**config.mk**
```make
export PLATFORM = asap7
export DESIGN_NAME = serial_word_feeder
export DESIGN_NICKNAME = d
export VERILOG_FILES = /design/src/rtl/serial_word_feeder.sv
export SDC_FILE = /design/constraint.sdc
export NUM_CORES = 1
export LEC_CHECK = 0
export BUFFER_PORTS_ARGS = -buffer_cell BUFx2_ASAP7_75t_R
export CORE_UTILIZATION = 40
export CORNER = WC
export DETAILED_ROUTE_END_ITERATION = 16
export GPL_TIMING_DRIVEN = 0
export PLACE_DENSITY = 0.68
export SLEW_MARGIN = 30
export SYNTH_ARGS = -nofsm -noshare
export SYNTH_HDL_FRONTEND = slang
export SYNTH_SLANG_ARGS = --single-unit
```
**constraint.sdc**
```tcl
# times in ps, capacitances in fF
create_clock -name clk -period 400 [get_ports clk]
set_input_delay 20 -clock clk [delete_from_list [all_inputs] [get_ports clk]]
set_output_delay 20 -clock clk [all_outputs]
set_load 1 [all_outputs]
```
**src/rtl/serial_word_feeder.sv**
```systemverilog
`timescale 1ns/1ps
// Serial feeder for a downstream bidirectional shift register: accepts a word over
// valid/ready and replays it as WIDTH strobed bits, one bit every DIV clocks.
module serial_word_feeder #(
    parameter int WIDTH = 4,
    parameter int DIV   = 1,
    localparam int CW   = $clog2(WIDTH + 1),
    localparam int DW   = (DIV > 1) ? $clog2(DIV) : 1
) (
    input  logic             clk,
    input  logic             rst,
    input  logic             in_valid,
    output logic             in_ready,
    input  logic [WIDTH-1:0] in_data,
    input  logic             in_dir,
    input  logic             abort,
    output logic             serial_out,
    output logic             shift_en,
    output logic             dir_out,
    output logic             busy,
    output logic             done,
    output logic [CW-1:0]    bit_cnt
);

    // Handshake: a word transfers on any rising edge where in_valid && in_ready;
    // in_ready depends on state only, and in_valid is ignored when in_ready is low.
    typedef enum logic [1:0] {
        S_IDLE  = 2'd0,
        S_SHIFT = 2'd1,
        S_DONE  = 2'd2
    } state_t;

    state_t           state_q, state_d;
    logic [DW-1:0]    div_cnt_q, div_cnt_d;
    logic [CW-1:0]    bit_cnt_q, bit_cnt_d;
    logic [WIDTH-1:0] shreg_q, shreg_d;
    logic             dir_q, dir_d;
    logic             strobe;

    assign strobe = (state_q == S_SHIFT) && (div_cnt_q == DW'(DIV - 1));

    always_ff @(posedge clk or posedge rst) begin
        if (rst) begin
            state_q   <= S_IDLE;
            div_cnt_q <= '0;
            bit_cnt_q <= '0;
            shreg_q   <= '0;
            dir_q     <= 1'b0;
        end else begin
            state_q   <= state_d;
            div_cnt_q <= div_cnt_d;
            bit_cnt_q <= bit_cnt_d;
            shreg_q   <= shreg_d;
            dir_q     <= dir_d;
        end
    end

    always_comb begin
        state_d   = state_q;
        div_cnt_d = div_cnt_q;
        bit_cnt_d = bit_cnt_q;
        shreg_d   = shreg_q;
        dir_d     = dir_q;
        case (state_q)
            S_IDLE: begin
                if (in_valid) begin
                    shreg_d   = in_data;
                    dir_d     = in_dir;
                    div_cnt_d = '0;
                    bit_cnt_d = '0;
                    state_d   = S_SHIFT;
                end
            end
            S_SHIFT: begin
                if (abort) begin
                    state_d   = S_IDLE;
                    div_cnt_d = '0;
                    bit_cnt_d = '0;
                end else if (strobe) begin
                    // The bit on serial_out was just taken downstream; expose the next one.
                    div_cnt_d = '0;
                    bit_cnt_d = bit_cnt_q + CW'(1);
                    shreg_d   = dir_q ? {shreg_q[WIDTH-2:0], 1'b0}
                                      : {1'b0, shreg_q[WIDTH-1:1]};
                    if (bit_cnt_q == CW'(WIDTH - 1)) begin
                        state_d = S_DONE;
                    end
                end else begin
                    div_cnt_d = div_cnt_q + DW'(1);
                end
            end
            S_DONE: begin
                state_d = S_IDLE;
                if (abort) begin
                    bit_cnt_d = '0;
                end
            end
            default: begin
                state_d = S_IDLE;
            end
        endcase
    end

    assign in_ready   = (state_q == S_IDLE);
    assign busy       = (state_q != S_IDLE);
    assign done       = (state_q == S_DONE);
    assign shift_en   = strobe;
    assign dir_out    = dir_q;
    assign bit_cnt    = bit_cnt_q;
    assign serial_out = (state_q == S_SHIFT) && (dir_q ? shreg_q[WIDTH-1] : shreg_q[0]);

endmodule

```
==> results.txt, run 1 <==
- Simple-gate area share of the yosys netlist: 21.8%
* PwrDens: 6670 nW/um^2
- Setup total negative slack: 0 ps
- Area share of the largest cell type after synthesis: 40.6%
- Setup violations remaining at the end of the flow were counted as 0.
* Detailed Route WL: 166 microns
* Worst slack after detailed placement: around 76 ps
- Across the VDD grid, the largest voltage drop is between 2 and 2.5 mV.
- Data required time at the worst endpoint: between 300 and 400 ps
- Post-DR vias/cell: 5.31
* Worst hold path depth: 3
- After synthesis, the netlist uses 26 different library cells.
- Transition time of the tightest slew-check pin: 132 ps
* Post-synthesis share of cell area spent on xor and xnor gates: 0%
* CTS buffer count: 3
- From synthesis to final layout, the design area changed by 33.5%.
* Clock tree from TritonCTS: done
* Boundary Pins: 18
- Entering global routing, the biggest net connects 11 pins.
- Global-route wire length before repair: 263 microns
* Final critical-path setup slack: 23.4 ps
- Summing the sequential cell areas from Yosys gives 40.6% of the chip area.
* Leak: between 100 and 150 nW
- Counting every instance in the synthesized netlist gives 67.
- Together, buffers and inverters on the worst path number 4.
* Count of endpoints failing hold in the final timing report: 0
- Dividing the final minimum period by the clock period gives between 90 and 100%.
- Remaining number of nets flagged by the antenna check after routing: 0
- The number of global-route vias before repair was 664.
- In the final routing, the length of wire on M2 measures around 60 microns.
* Post-synthesis register bit count: 10
- The endpoint identified for the worst register-to-register timing path is shreg_q[0].
- The net count of the finished layout is 111.
* Hold_sp: in_valid
* Top fanout value on the critical path: 9
* Total count of max-transition violations in the final report: 0
- Walking the worst path, the cells encountered are BUFx6f, INVx1, AND2x6, OA211x2, BUFx2, BUFx2.
- For this run, the number of Yosys warnings is 1.
- Quantity of I/O buffers inserted on ports: 17
- In this run the post-CTS setup repair buffer count came out at 0.
- In this run the register-to-register setup slack is 78 ps.
- Post-Synthesis Mean Instance Area: between 0.1 and 0.15 sq um
- Average wire length per cell after detail routing: about 1.2 microns
- The floorplan step set the die width to 6.83 microns.
* Data arrival time at the worst-slack endpoint: approximately 360 ps
- By area the synthesized netlist is led by DFFASRHQNx1_ASAP7_75t_R, INVx1_ASAP7_75t_R, OA21x2_ASAP7_75t_R.
* R2r worst-path depth: 4
- Of the cells placed in the final design, the portion with a size suffix greater than 1 is between 40% and 50%.
* GRT Overall Usage: 4.94%
* Most frequent CP cell: BUFx2_ASAP7_75t_R
* Crit path launch type: flip-flop
- Iteration-0 DRC count of the detailed router: 23
* Number of cells in the design after placement: 127
- Summing all placed instances gives a cell area of 12.0 sq um.
* Reg-to-reg startpoint: dir_out
- Once the floorplan was initialized, standard cells occupied 42.4% of the core.
* DRC: 0
- Post-route cell area: about 12 sq um
- The repair_antennas step left the layout with diodes totalling 0.
* Number of placement rows: 17
* Routability Congestion: 0.491
- In this run the deepest clock path goes through 2 buffers.
- Detailed routing placed a total of between 10 and 15 microns of wire on M4.
- The finished layout holds 134 standard cells, fillers aside.
* Clk sink count: 10
- For this run, the slowest stage of the critical path takes slightly below 90 ps.
- Post-layout minimum cycle time: 377 ps
- After synthesis, the largest family of logic cells by area is compound AO/OA/AOI/OAI gates.
- Synthesized-area fraction occupied by ao, oa, aoi and oai cells: between 20 and 25%
- Placed wire-length estimate: 140 microns
* Top cell type by total area after synthesis: DFFASRHQNx1_ASAP7_75t_R
* Worst setup path category: reg -> out
* Maximum achievable frequency: 2660 MHz
- Clock network latency to the later pin of the worst-skew pair: 57 ps
- Detail Route M3 WL: roughly 79 microns
- Max-cap violations: 0
- Number of detailed-route iterations in the first pass: 2
- Summed over all layers, the global routing overflow is 0.
* Run status: completed
- Setup repair after global routing left no endpoint under its margin.
- The cell sitting at the root of the clock tree is a BUFx2_ASAP7_75t_R.
- Die Y-Extent: 6.83 microns
* Endpoint type of the worst setup path: output port
- The synthesized netlist occupies a cell area of 9.35 sq um.
* Max-slew headroom: 58.6%
- Arithmetic-cell share of the synthesized area counting full adders, half adders and majority gates: 0%
- Area of the die: 46.7 sq um
- Crit path max-delay cell type: DFFASRHQNx1_ASAP7_75t_R
- CTS built an H-tree with a depth of 1.
* Placeable core region: 22.1 sq um
* Path category of the worst min-delay check: in -> reg
* Delay-heaviest family, CP: buffers and inverters
- Reg clk slew, reported paths: 27 ps
- Overall via count from detail_route: 711
- For the final database, setup skew stands at 2.88 ps.
- For hold timing, the worst endpoint is state_q[0].
==> Yosys cell counts (all sizes together) <==
library cell / instances
BUF: 3
AND3: 1
DFFASRHQN: 10
AND4: 1
NOR2: 3
OA222: 2
AND2: 6
AOI21: 2
OAI21: 3
AO221: 1
OR3: 1
OA21: 4
OR4: 2
NAND2: 5
AO21: 4
TIEHI: 1
AO32: 1
OA211: 3
INV: 14
==> cell usage in the layout, fill, tap and decap left out <==
| cell type | count |
|---|---|
| AND2x2_ASAP7_75t_R | 3 |
| AND2x4_ASAP7_75t_R | 2 |
| AND2x6_ASAP7_75t_R | 1 |
| AND3x1_ASAP7_75t_R | 1 |
| AND4x2_ASAP7_75t_R | 1 |
| AO21x1_ASAP7_75t_R | 4 |
| AO221x2_ASAP7_75t_R | 1 |
| AO32x1_ASAP7_75t_R | 1 |
| AOI21x1_ASAP7_75t_R | 2 |
| BUFx12f_ASAP7_75t_R | 1 |
| BUFx2_ASAP7_75t_R | 25 |
| BUFx6f_ASAP7_75t_R | 1 |
| DFFASRHQNx1_ASAP7_75t_R | 10 |
| INVx1_ASAP7_75t_R | 11 |
| INVx2_ASAP7_75t_R | 2 |
| INVx3_ASAP7_75t_R | 1 |
| NAND2x1_ASAP7_75t_R | 3 |
| NAND2x2_ASAP7_75t_R | 2 |
| NOR2x1_ASAP7_75t_R | 3 |
| OA211x2_ASAP7_75t_R | 3 |
| OA21x2_ASAP7_75t_R | 4 |
| OA222x2_ASAP7_75t_R | 2 |
| OAI21x1_ASAP7_75t_R | 3 |
| OR3x1_ASAP7_75t_R | 1 |
| OR4x1_ASAP7_75t_R | 2 |
| TIEHIx1_ASAP7_75t_R | 10 |
==> worst max-delay path by stage <==
| stage | startpoint | to | depth (start not counted) |
|---|---|---|---|
| finish | state_q[0] | serial_out | 6 |
| floorplan | dir_out | shreg_q[0] | 4 |
| global placement | dir_out | shreg_q[0] | 4 |
| CTS | state_q[0] | serial_out | 6 |
| global route | state_q[0] | serial_out | 6 |
| detailed placement | dir_out | shreg_q[0] | 4 |
==> cells by family after synthesis <==
group           Yosys count
compound gates           20
buf+inv                  17
flops                    10
other cells               1
simple gates             19
==> power by group <==
| group | leakage [nW] | switching (W) | total, W | internal (W) |
|---|---|---|---|---|
| sequential | 23.1 | 0.00000597 | 0.0000332 | 0.0000272 |
| combinational | 104 | 0.0000162 | 0.0000368 | 0.0000205 |
| clock | 2.83 | 0.00000730 | 0.0000133 | 0.00000600 |
==> what timing repair did <==
action | 4_1_cts | 5_1_grt
hold buffers | 2 | 2
setup endpoints to repair | 0 | 0
gates resized for setup | 0 | 0
endpoints found under the hold margin | 11 | 2
==> worst reg2reg max path: stages, from the launching register on <==
cell,delay [ps]
DFFASRHQNx1_ASAP7_75t_R,124
INVx3_ASAP7_75t_R,32
OR4x1_ASAP7_75t_R,60
OA211x2_ASAP7_75t_R,59
AOI21x1_ASAP7_75t_R,20
==> per-stage QoR <==
stage               hold slack (ps)  total power, W  util (%)
global placement               59.7       0.0000695      54.3
detailed placement             60.5       0.0000700      54.3
finish                         8.24       0.0000833      56.6
CTS                          0.0408       0.0000833      55.9
global route                   6.81       0.0000866      56.6
floorplan                      24.6       0.0000616         -
==> state kept, by name, summed over array words and instances (netlist names) <==
name / count
shreg_q: 4
state_q: 2
bit_cnt: 3
dir_out: 1
==> final cells by class <==
class | instances | area [sq um]
fillers | 132 | 9.58
multi-input cells | 39 | 4.36
flip-flops and latches | 10 | 3.79
repair buffers | 21 | 1.53
well taps | 34 | 0.991
inverters | 14 | 0.671
plain buffers | 3 | 0.481
tie cells | 10 | 0.437
clock buffers | 3 | 0.219
==> layer usage <==
layer	track usage, %	share of wire [%]
M2	9.57	36
M3	9.03	48
M4	2.38	8.4
M5	3.61	7.2
M6	0	0
M7	0	0
No activity file was read; power rests on OpenSTA's default activity.
==> run 2, diff against run 1 <==
CTS_BUF_LIST = BUFx8_ASAP7_75t_R   (was unset)
CTS_CLUSTER_DIAMETER = 40   (was unset)
==> run 2 against run 1 <==
Sequential share of layout area is 0.39 points lower. Worst hold slack worse by 6.3 ps. Clock power rose by 110%. Cell area up 1.3%. Clock-buffer cell count did not move. Final cell count down 1.5%. Sequential power is essentially flat. Non-clock buffer count down 2.
==> results.txt, run 2 (synthesis gave the netlist of run 1 again) <==
- The worst-case IR drop observed on VDD is 2.71 mV.
* Worst hold path depth: 2
* H-tree depth: 1
* Delay-heaviest family, CP: buffers and inverters
- R2r worst-path depth: 4
- Starting density of the core: 42.4%
* Maximum achievable frequency: 2660 MHz
- At the end of routability-driven placement, the weighted congestion stood at 0.491.
* Quantity of I/O buffers inserted on ports: 17
* WHS Endpoint: shreg_q[1]
* Crit path max-delay cell type: DFFASRHQNx1_ASAP7_75t_R
- The die is 6.83 microns wide.
- The count of cells in the finished layout, fillers not included, comes to 132.
- Overflow left after global routing: 0
- The worst register-to-register path ends at shreg_q[0].
- For this run, the total global-route usage over all layers was measured as 4.99%.
- Placed wire-length estimate: between 100 and 150 microns
* Run status: completed
- The setup check on the worst reg-to-reg path leaves a slack of 79 ps.
- Net switching is 30.7% of the power.
- Of all nets on the critical path, the largest fanout is 9.
* Combinational share of power: between 30% and 40%
- CTS buffer count: 3
- Pin count of the biggest net entering global routing: 11
- Largest register by flop count: shreg_q
- In the layout the commonest cells are BUFx2_ASAP7_75t_R, INVx1_ASAP7_75t_R, DFFASRHQNx1_ASAP7_75t_R, TIEHIx1_ASAP7_75t_R.
- Setup violation total in the final timing report: 0
* ANT cells: 0
* Clock tree skew after final layout: 1.00 ps
* Max-slew headroom: 60.3%
* Setup total negative slack: 0 ps
- Leak: 135 nW
* Buffer type at the clock tree root: BUFx8_ASAP7_75t_R
- Detailed Route WL: ~170 microns
- Clk sink count: 10
- Placeable core region: 22.1 sq um
* Internal power summed over all cells: 0.0000675 W
- The layout has 129 filler cells.
* Average wire length per cell after detail routing: 1.27 microns
- Path category of the worst min-delay check: in -> reg
* Maximum buffer depth of the clock tree: 2
* Remaining number of nets flagged by the antenna check after routing: 0
- Of the total power, registers draw 34.1%.
- Data on the critical path arrives at its endpoint at 355 ps.
- The worst hold path begins at in_data[1].
* Resize count post-CTS: 0
* PwrDens: a little under 8000 nW/um^2
- Most frequent standard cell in the layout excluding fill and tap cells: BUFx2_ASAP7_75t_R
- Summing all placed instances gives a cell area of roughly 12 sq um.
- Vias in the first global route: 676
* Highest cell delay on the worst timing path: between 80 and 90 ps
* Boundary Pins: 18
* Critical path, cell by cell: BUFx6f, INVx1, AND2x6, OA211x2, BUFx2, BUFx2
- Count of endpoints failing hold in the final timing report: 0
- Crit path launch type: flip-flop
- Worst setup path category: reg -> out
- Die Y-Extent: around 6.8 microns
- Layout overhead on the synthesized area: 35.3%
* Post-route cell area: roughly 13 sq um
* Setup repair after global routing missed its margin: no
* Reg-to-reg startpoint: dir_out
- The worst setup path is captured at an output port.
- Across all layers, the routed design uses 700 vias.
* Number of flip-flops under the largest register name: 4
- For the worst-skew pair, the clock arrives at the later sink with an insertion delay of 59 ps.
- Number of detailed-route iterations in the first pass: 2
- Post-DR vias/cell: 5.30
- Number of placement rows: 17
* Reg clk slew, reported paths: between 15 and 20 ps
* Total Nets Final: ~110
- Post-layout minimum cycle time: 375 ps
- Total count of max-transition violations in the final report: 0
- Max-cap violations in this run came to 0.
- Most frequent CP cell: BUFx2_ASAP7_75t_R
- Clock power share: 28.3%
* DRC: 0
- Global-route wire length before repair: 266 microns
* Clock tree from TritonCTS: done
- The post-route netlist has 48.0% of its cells at a drive strength greater than 1.
- Data required time at the worst endpoint: 380 ps
* Number of cells in the design after placement: 127
- Share of the clock period used by the worst path after layout: a little over nine tenths
- Transition time of the tightest slew-check pin: roughly 130 ps
- In this run, the number of DRC markers left after iteration 0 of detailed routing was 19.
- Sw Pwr: 0.0000299 W
- Buf+Inv Stages, Crit Path: 4
- Area of the die: 46.7 sq um
run 2: per-layer routing:
| layer | routed length, microns | part of all wire [%] | vias up | track usage, % |
|---|---|---|---|---|
| M4 | 13 | 7.7 | 17 | 2.38 |
| M3 | 80 | 48 | 34 | 9.24 |
| M6 | 0 | 0 | 0 | 0 |
| M7 | 0 | 0 | - | 0 |
| M1 | - | - | 276 | - |
| M5 | 13 | 7.7 | 0 | 3.71 |
| M2 | 61 | 36 | 373 | 9.49 |
run 2: layout make-up:
class	instances	area [sq um]	area share, %
Buffer	3	0.481	3.81
Clock buffer	3	0.525	4.15
Inverter	14	0.671	5.31
Multi-Input combinational cell	39	4.36	34.5
Sequential cell	10	3.79	30.0
Tap cell	34	0.991	7.84
Tie cell	10	0.437	3.46
Timing Repair Buffer	19	1.39	11.0
run 2: timing repair:
item,CTS,global route
setup buffers,0,0
hold endpoints to repair,11,0
hold buffers,2,0
run 2: worst max path at each step:
stage | depth (start not counted) | from | slack (ps) | endpoint
final | 6 | state_q[0] | 25 | serial_out
after global routing | 6 | state_q[0] | 17 | serial_out
after CTS | 6 | state_q[0] | 25 | serial_out
after detailed placement | 4 | dir_out | 76 | shreg_q[0]
after global placement | 4 | dir_out | 78 | shreg_q[0]
after floorplan | 4 | dir_out | 87 | shreg_q[0]
run 2: worst register-to-register path, delay by kind of cell (launching register included):
| kind | cells | stage delay, ps |
|---|---|---|
| flops | 1 | 120 |
| buf+inv | 1 | 31 |
| simple gates | 1 | 59 |
| compound gates | 2 | 80 |
run 2: through the flow:
stage / utilization [%] / power (W) / hold WS [ps] / worst slack [ps]
finish: 57.3 / 0.0000975 / 1.97 / 24.6
global route: 57.3 / 0.000101 / 1.10 / 16.8
CTS: 57.3 / 0.0000979 / 1.68 / 24.7
detailed placement: 54.3 / 0.0000700 / 60.5 / 76.2
global placement: 54.3 / 0.0000695 / 59.7 / 77.7
floorplan: - / 0.0000616 / 24.6 / 86.9
run 2: power groups by stage:
stage           Clock, W  Combinational, W  Sequential, W
2_1_floorplan          0         0.0000288      0.0000328
3_3_place_gp           0         0.0000361      0.0000334
3_5_place_dp           0         0.0000364      0.0000336
4_1_cts        0.0000279         0.0000368      0.0000333
5_1_grt        0.0000288         0.0000385      0.0000337
6_report       0.0000276         0.0000366      0.0000333
==> run 3, diff against run 2 <==
ABC_AREA = 1   (was unset)
GPL_TIMING_DRIVEN = unset   (was 0)
PLACE_DENSITY = 0.67   (was 0.68)
==> run 3 against run 2 <==
Clock skew increased by 0.16 ps. Via count rose by 4.3%. Die area rose by 13%. Sequential share of layout area down 3.4 points. Maximum frequency is 2.4% lower. Worst hold slack better by 12 ps. Sequential power down 1%. Synthesized cell count increased by 19%. Critical path type unchanged.
==> results.txt, run 3 <==
- Top fanout value on the critical path: 6
* Area share of the largest cell type after synthesis: roughly 34%
- Path category of the worst min-delay check: in -> reg
- VDD sags by at most 2.90 mV.
- The detail route stage leaves a number of antenna-violating nets equal to 0.
- Count of endpoints failing hold in the final timing report: 0
* Starting density of the core: 41.3%
- Total Nets Final: 124
* Cell with the most instances after synthesis: INVx1_ASAP7_75t_R
- Averaged over all synthesized cells, the footprint is between 0.1 and 0.15 sq um.
- By area the synthesized netlist is led by DFFASRHQNx1_ASAP7_75t_R, OAI21x1_ASAP7_75t_R, NAND2x1_ASAP7_75t_R.
- PwrDens: 7570 nW/um^2
- Total count of max-transition violations in the final report: 0
* Post-DR vias/cell: 4.83
- Final critical-path setup slack: approximately 15 ps
* Buffer type at the clock tree root: BUFx8_ASAP7_75t_R
* Average wire length per cell after detail routing: 1.17 microns
* Clock tree skew after final layout: ~1.2 ps
- Quantity of I/O buffers inserted on ports: 17
- After technology mapping, the gate count stands at 80.
* ANT cells: 0
- STA puts the critical path data required time at 380 ps.
- Reg clk slew, reported paths: around 16 ps
- Dividing the final minimum period by the clock period gives 96.2%.
- The startpoint identified for the worst register-to-register timing path is state_q[0].
- For this design the total switching power over the nets is 0.0000401 W.
- Crit path launch type: flip-flop
- The worst pin sits at a relative slew slack of roughly half.
- Internal power summed over all cells: 0.0000678 W
* Yosys warning total: 1
- Transition time of the tightest slew-check pin: between 150 and 200 ps
- Number of detailed-route iterations in the first pass: 2
* Multi-input gate area in the final layout: a little under 6 sq um
- In the layout the commonest cells are BUFx2_ASAP7_75t_R, INVx1_ASAP7_75t_R, NAND2x1_ASAP7_75t_R, OAI21x1_ASAP7_75t_R.
- Register cell area after layout: 3.79 sq um
- Counting instances in the post-synthesis netlist gives the leading cell types as INVx1_ASAP7_75t_R, NAND2x1_ASAP7_75t_R, OAI21x1_ASAP7_75t_R, DFFASRHQNx1_ASAP7_75t_R, OA21x2_ASAP7_75t_R.
- With fillers left out, the area of the finished cells amounts to ~14 sq um.
- Pin placement for this block handled 18 I/O pins.
* Placeable core region: 26.9 sq um
- Most common flop cell mapped by yosys: DFFASRHQNx1_ASAP7_75t_R
* Data arrival time at the worst-slack endpoint: between 300 and 400 ps
- The die is 7.27 microns tall.
* Clock power share: between 20% and 30%
- Once placement finished, the instance area stood at 13.4 sq um.
- Compared with the post-synthesis result, the final layout area differs by 28.7%.
- The signal on the critical path passes through INVx5, NOR2x2, OA21x2, OA21x2, BUFx2.
- In this run, synthesis produced a sequential element count of 10.
- Entering global routing, the biggest net connects 11 pins.
* Largest register by flop count: shreg_q
* Most frequent CP cell: OA21x2_ASAP7_75t_R
- Leaving out fill and tap cells, the most frequent cell in the layout is BUFx2_ASAP7_75t_R.
- Placed wire-length estimate: 149 microns
- The register with the most flip-flops in the layout has 4 of them.
- Detailed routing inserted a total of 730 vias.
* M4 capacity usage during global routing: 2.19%
- The worst path needs 385 ps of the cycle, external delays included.
- The number of clock buffers added by TritonCTS is 3.
- The critical path is of the reg -> out type.
- Max-cap violations: 0
* Highest cell delay on the worst timing path: 147 ps
* Clock network latency to the later pin of the worst-skew pair: 59 ps
- In this run the number of H-tree levels came out at 1.
- The slowest stage of the critical path is the DFFASRHQNx1_ASAP7_75t_R cell.
* Setup total negative slack: 0 ps
- Async set or reset register ratio after synthesis: 100%
* R2r worst-path depth: 5
- For hold timing, the worst endpoint is shreg_q[2].
- Setup violations remaining at the end of the flow were counted as 0.
- Global Route M3 Usage: 8.69%
- Endpoint type of the worst setup path: output port
* Leak: 137 nW
- The setup check on the worst reg-to-reg path leaves a slack of 71 ps.
- Global routing usage on M2: 10.0%
* Top cell type by total area after synthesis: DFFASRHQNx1_ASAP7_75t_R
- Die Span X: 7.27 microns
- The total overflow left after global routing is 0.
* Mapped cell area: 11.1 sq um
- Number of placement rows: 19
* Vias in the first global route: 760
- DRC: 0
* Routability Congestion: 0.458
* Hold_sp: in_data[2]
- After the first detailed-routing iteration, the DRC count stood at 6.
* GRT Overall Usage: 4.75%
- After global routing, the most crowded layer is M2.
- Setup repair after global routing missed its margin: no
- Detailed Route WL: 177 microns
- For this run, the top clock speed supported by timing is approximately 2600 MHz.
* Sequential share of power: 30.5%
* Fraction of power spent switching nets: between 30 and 40%
- Resize count post-CTS: 0
* Post-synthesis cell type count: 20
* Worst slack after detailed placement: 64.1 ps
* Share of synthesized area occupied by flip-flops and latches: between 30% and 40%
- Area of the die: ~53 sq um
- Combinational share of power: 43.8%
* Maximum buffer depth of the clock tree: 2
* Clock tree from TritonCTS: done
- In this run the critical register-to-register path is captured at shreg_q[3].
- Global-route wire length before repair: 307 microns
- Clk sink count: 10
- The layout has 149 filler cells.
- The worst hold path was traced through 5 stages.
* Share of cells above drive strength 1: 38.9%
- Run status: completed
run 3: per-stage QoR:
stage / power [W] / utilization, % / cells / hold WS [ps]
after floorplan: 0.0000733 / - / 89 / 24.6
after global placement: 0.0000797 / 49.8 / 143 / 59.5
after detailed placement: 0.0000803 / 49.8 / 143 / 59.9
after CTS: 0.000109 / 52.8 / 150 / 14.3
after global routing: 0.000112 / 53.1 / 151 / 19.1
final: 0.000108 / 53.1 / 151 / 14.1
run 3: final cells by class:
cell class / instances / share of cell area [%]
well taps: 38 / 7.76
repair buffers: 23 / 11.7
flip-flops and latches: 10 / 26.6
clock buffers: 3 / 3.68
tie cells: 10 / 3.06
inverters: 17 / 6.74
multi-input cells: 50 / 40.4
run 3: logic make-up (layout without fill, tap and decap cells):
family          count (synthesis)  in the layout  synth area share, %
simple gates                   29             29                 30.2
buf+inv                        19             43                 13.4
xor+xnor                        1              1                 1.45
flops                          10             10                 34.2
compound gates                 20             20                 20.4
other cells                     1             10                0.394
run 3: power by group through the flow:
stage / clock (W) / sequential (W) / combinational (W)
3_3_place_gp: 0 / 0.0000345 / 0.0000453
6_report: 0.0000278 / 0.0000329 / 0.0000473
5_1_grt: 0.0000290 / 0.0000333 / 0.0000499
4_1_cts: 0.0000280 / 0.0000343 / 0.0000463
2_1_floorplan: 0 / 0.0000322 / 0.0000411
3_5_place_dp: 0 / 0.0000346 / 0.0000457
run 3: worst max-delay path: cells and delay by family, from the launching register on:
family	cells	cell delay, ps
AOI/OAI and AO/OA	2	70
buffers and inverters	2	54
DFF	1	147
and+or+nand+nor	1	33
run 3: repair_timing:
item | 4_1_cts | 5_1_grt
hold endpoints to repair | 13 | 0
setup buffers | 0 | 1
setup endpoints to repair | 0 | 1
hold buffers | 4 | 0
run 3: routing by layer:
layer  vias to the layer above  wire, microns
M1                         302              -
M2                         379             68
M3                          34             87
M4                          15             12
M5                           0             10
M6                           0              0
M7                           -              0
run 3: worst max path at each step:
| stage | end | start | cells after the start |
|---|---|---|---|
| final | serial_out | state_q[1] | 5 |
| after CTS | serial_out | state_q[0] | 4 |
| after floorplan | shreg_q[0] | state_q[0] | 5 |
| after detailed placement | shreg_q[3] | state_q[0] | 4 |
| after global placement | shreg_q[0] | state_q[0] | 4 |
| after global routing | serial_out | state_q[1] | 5 |
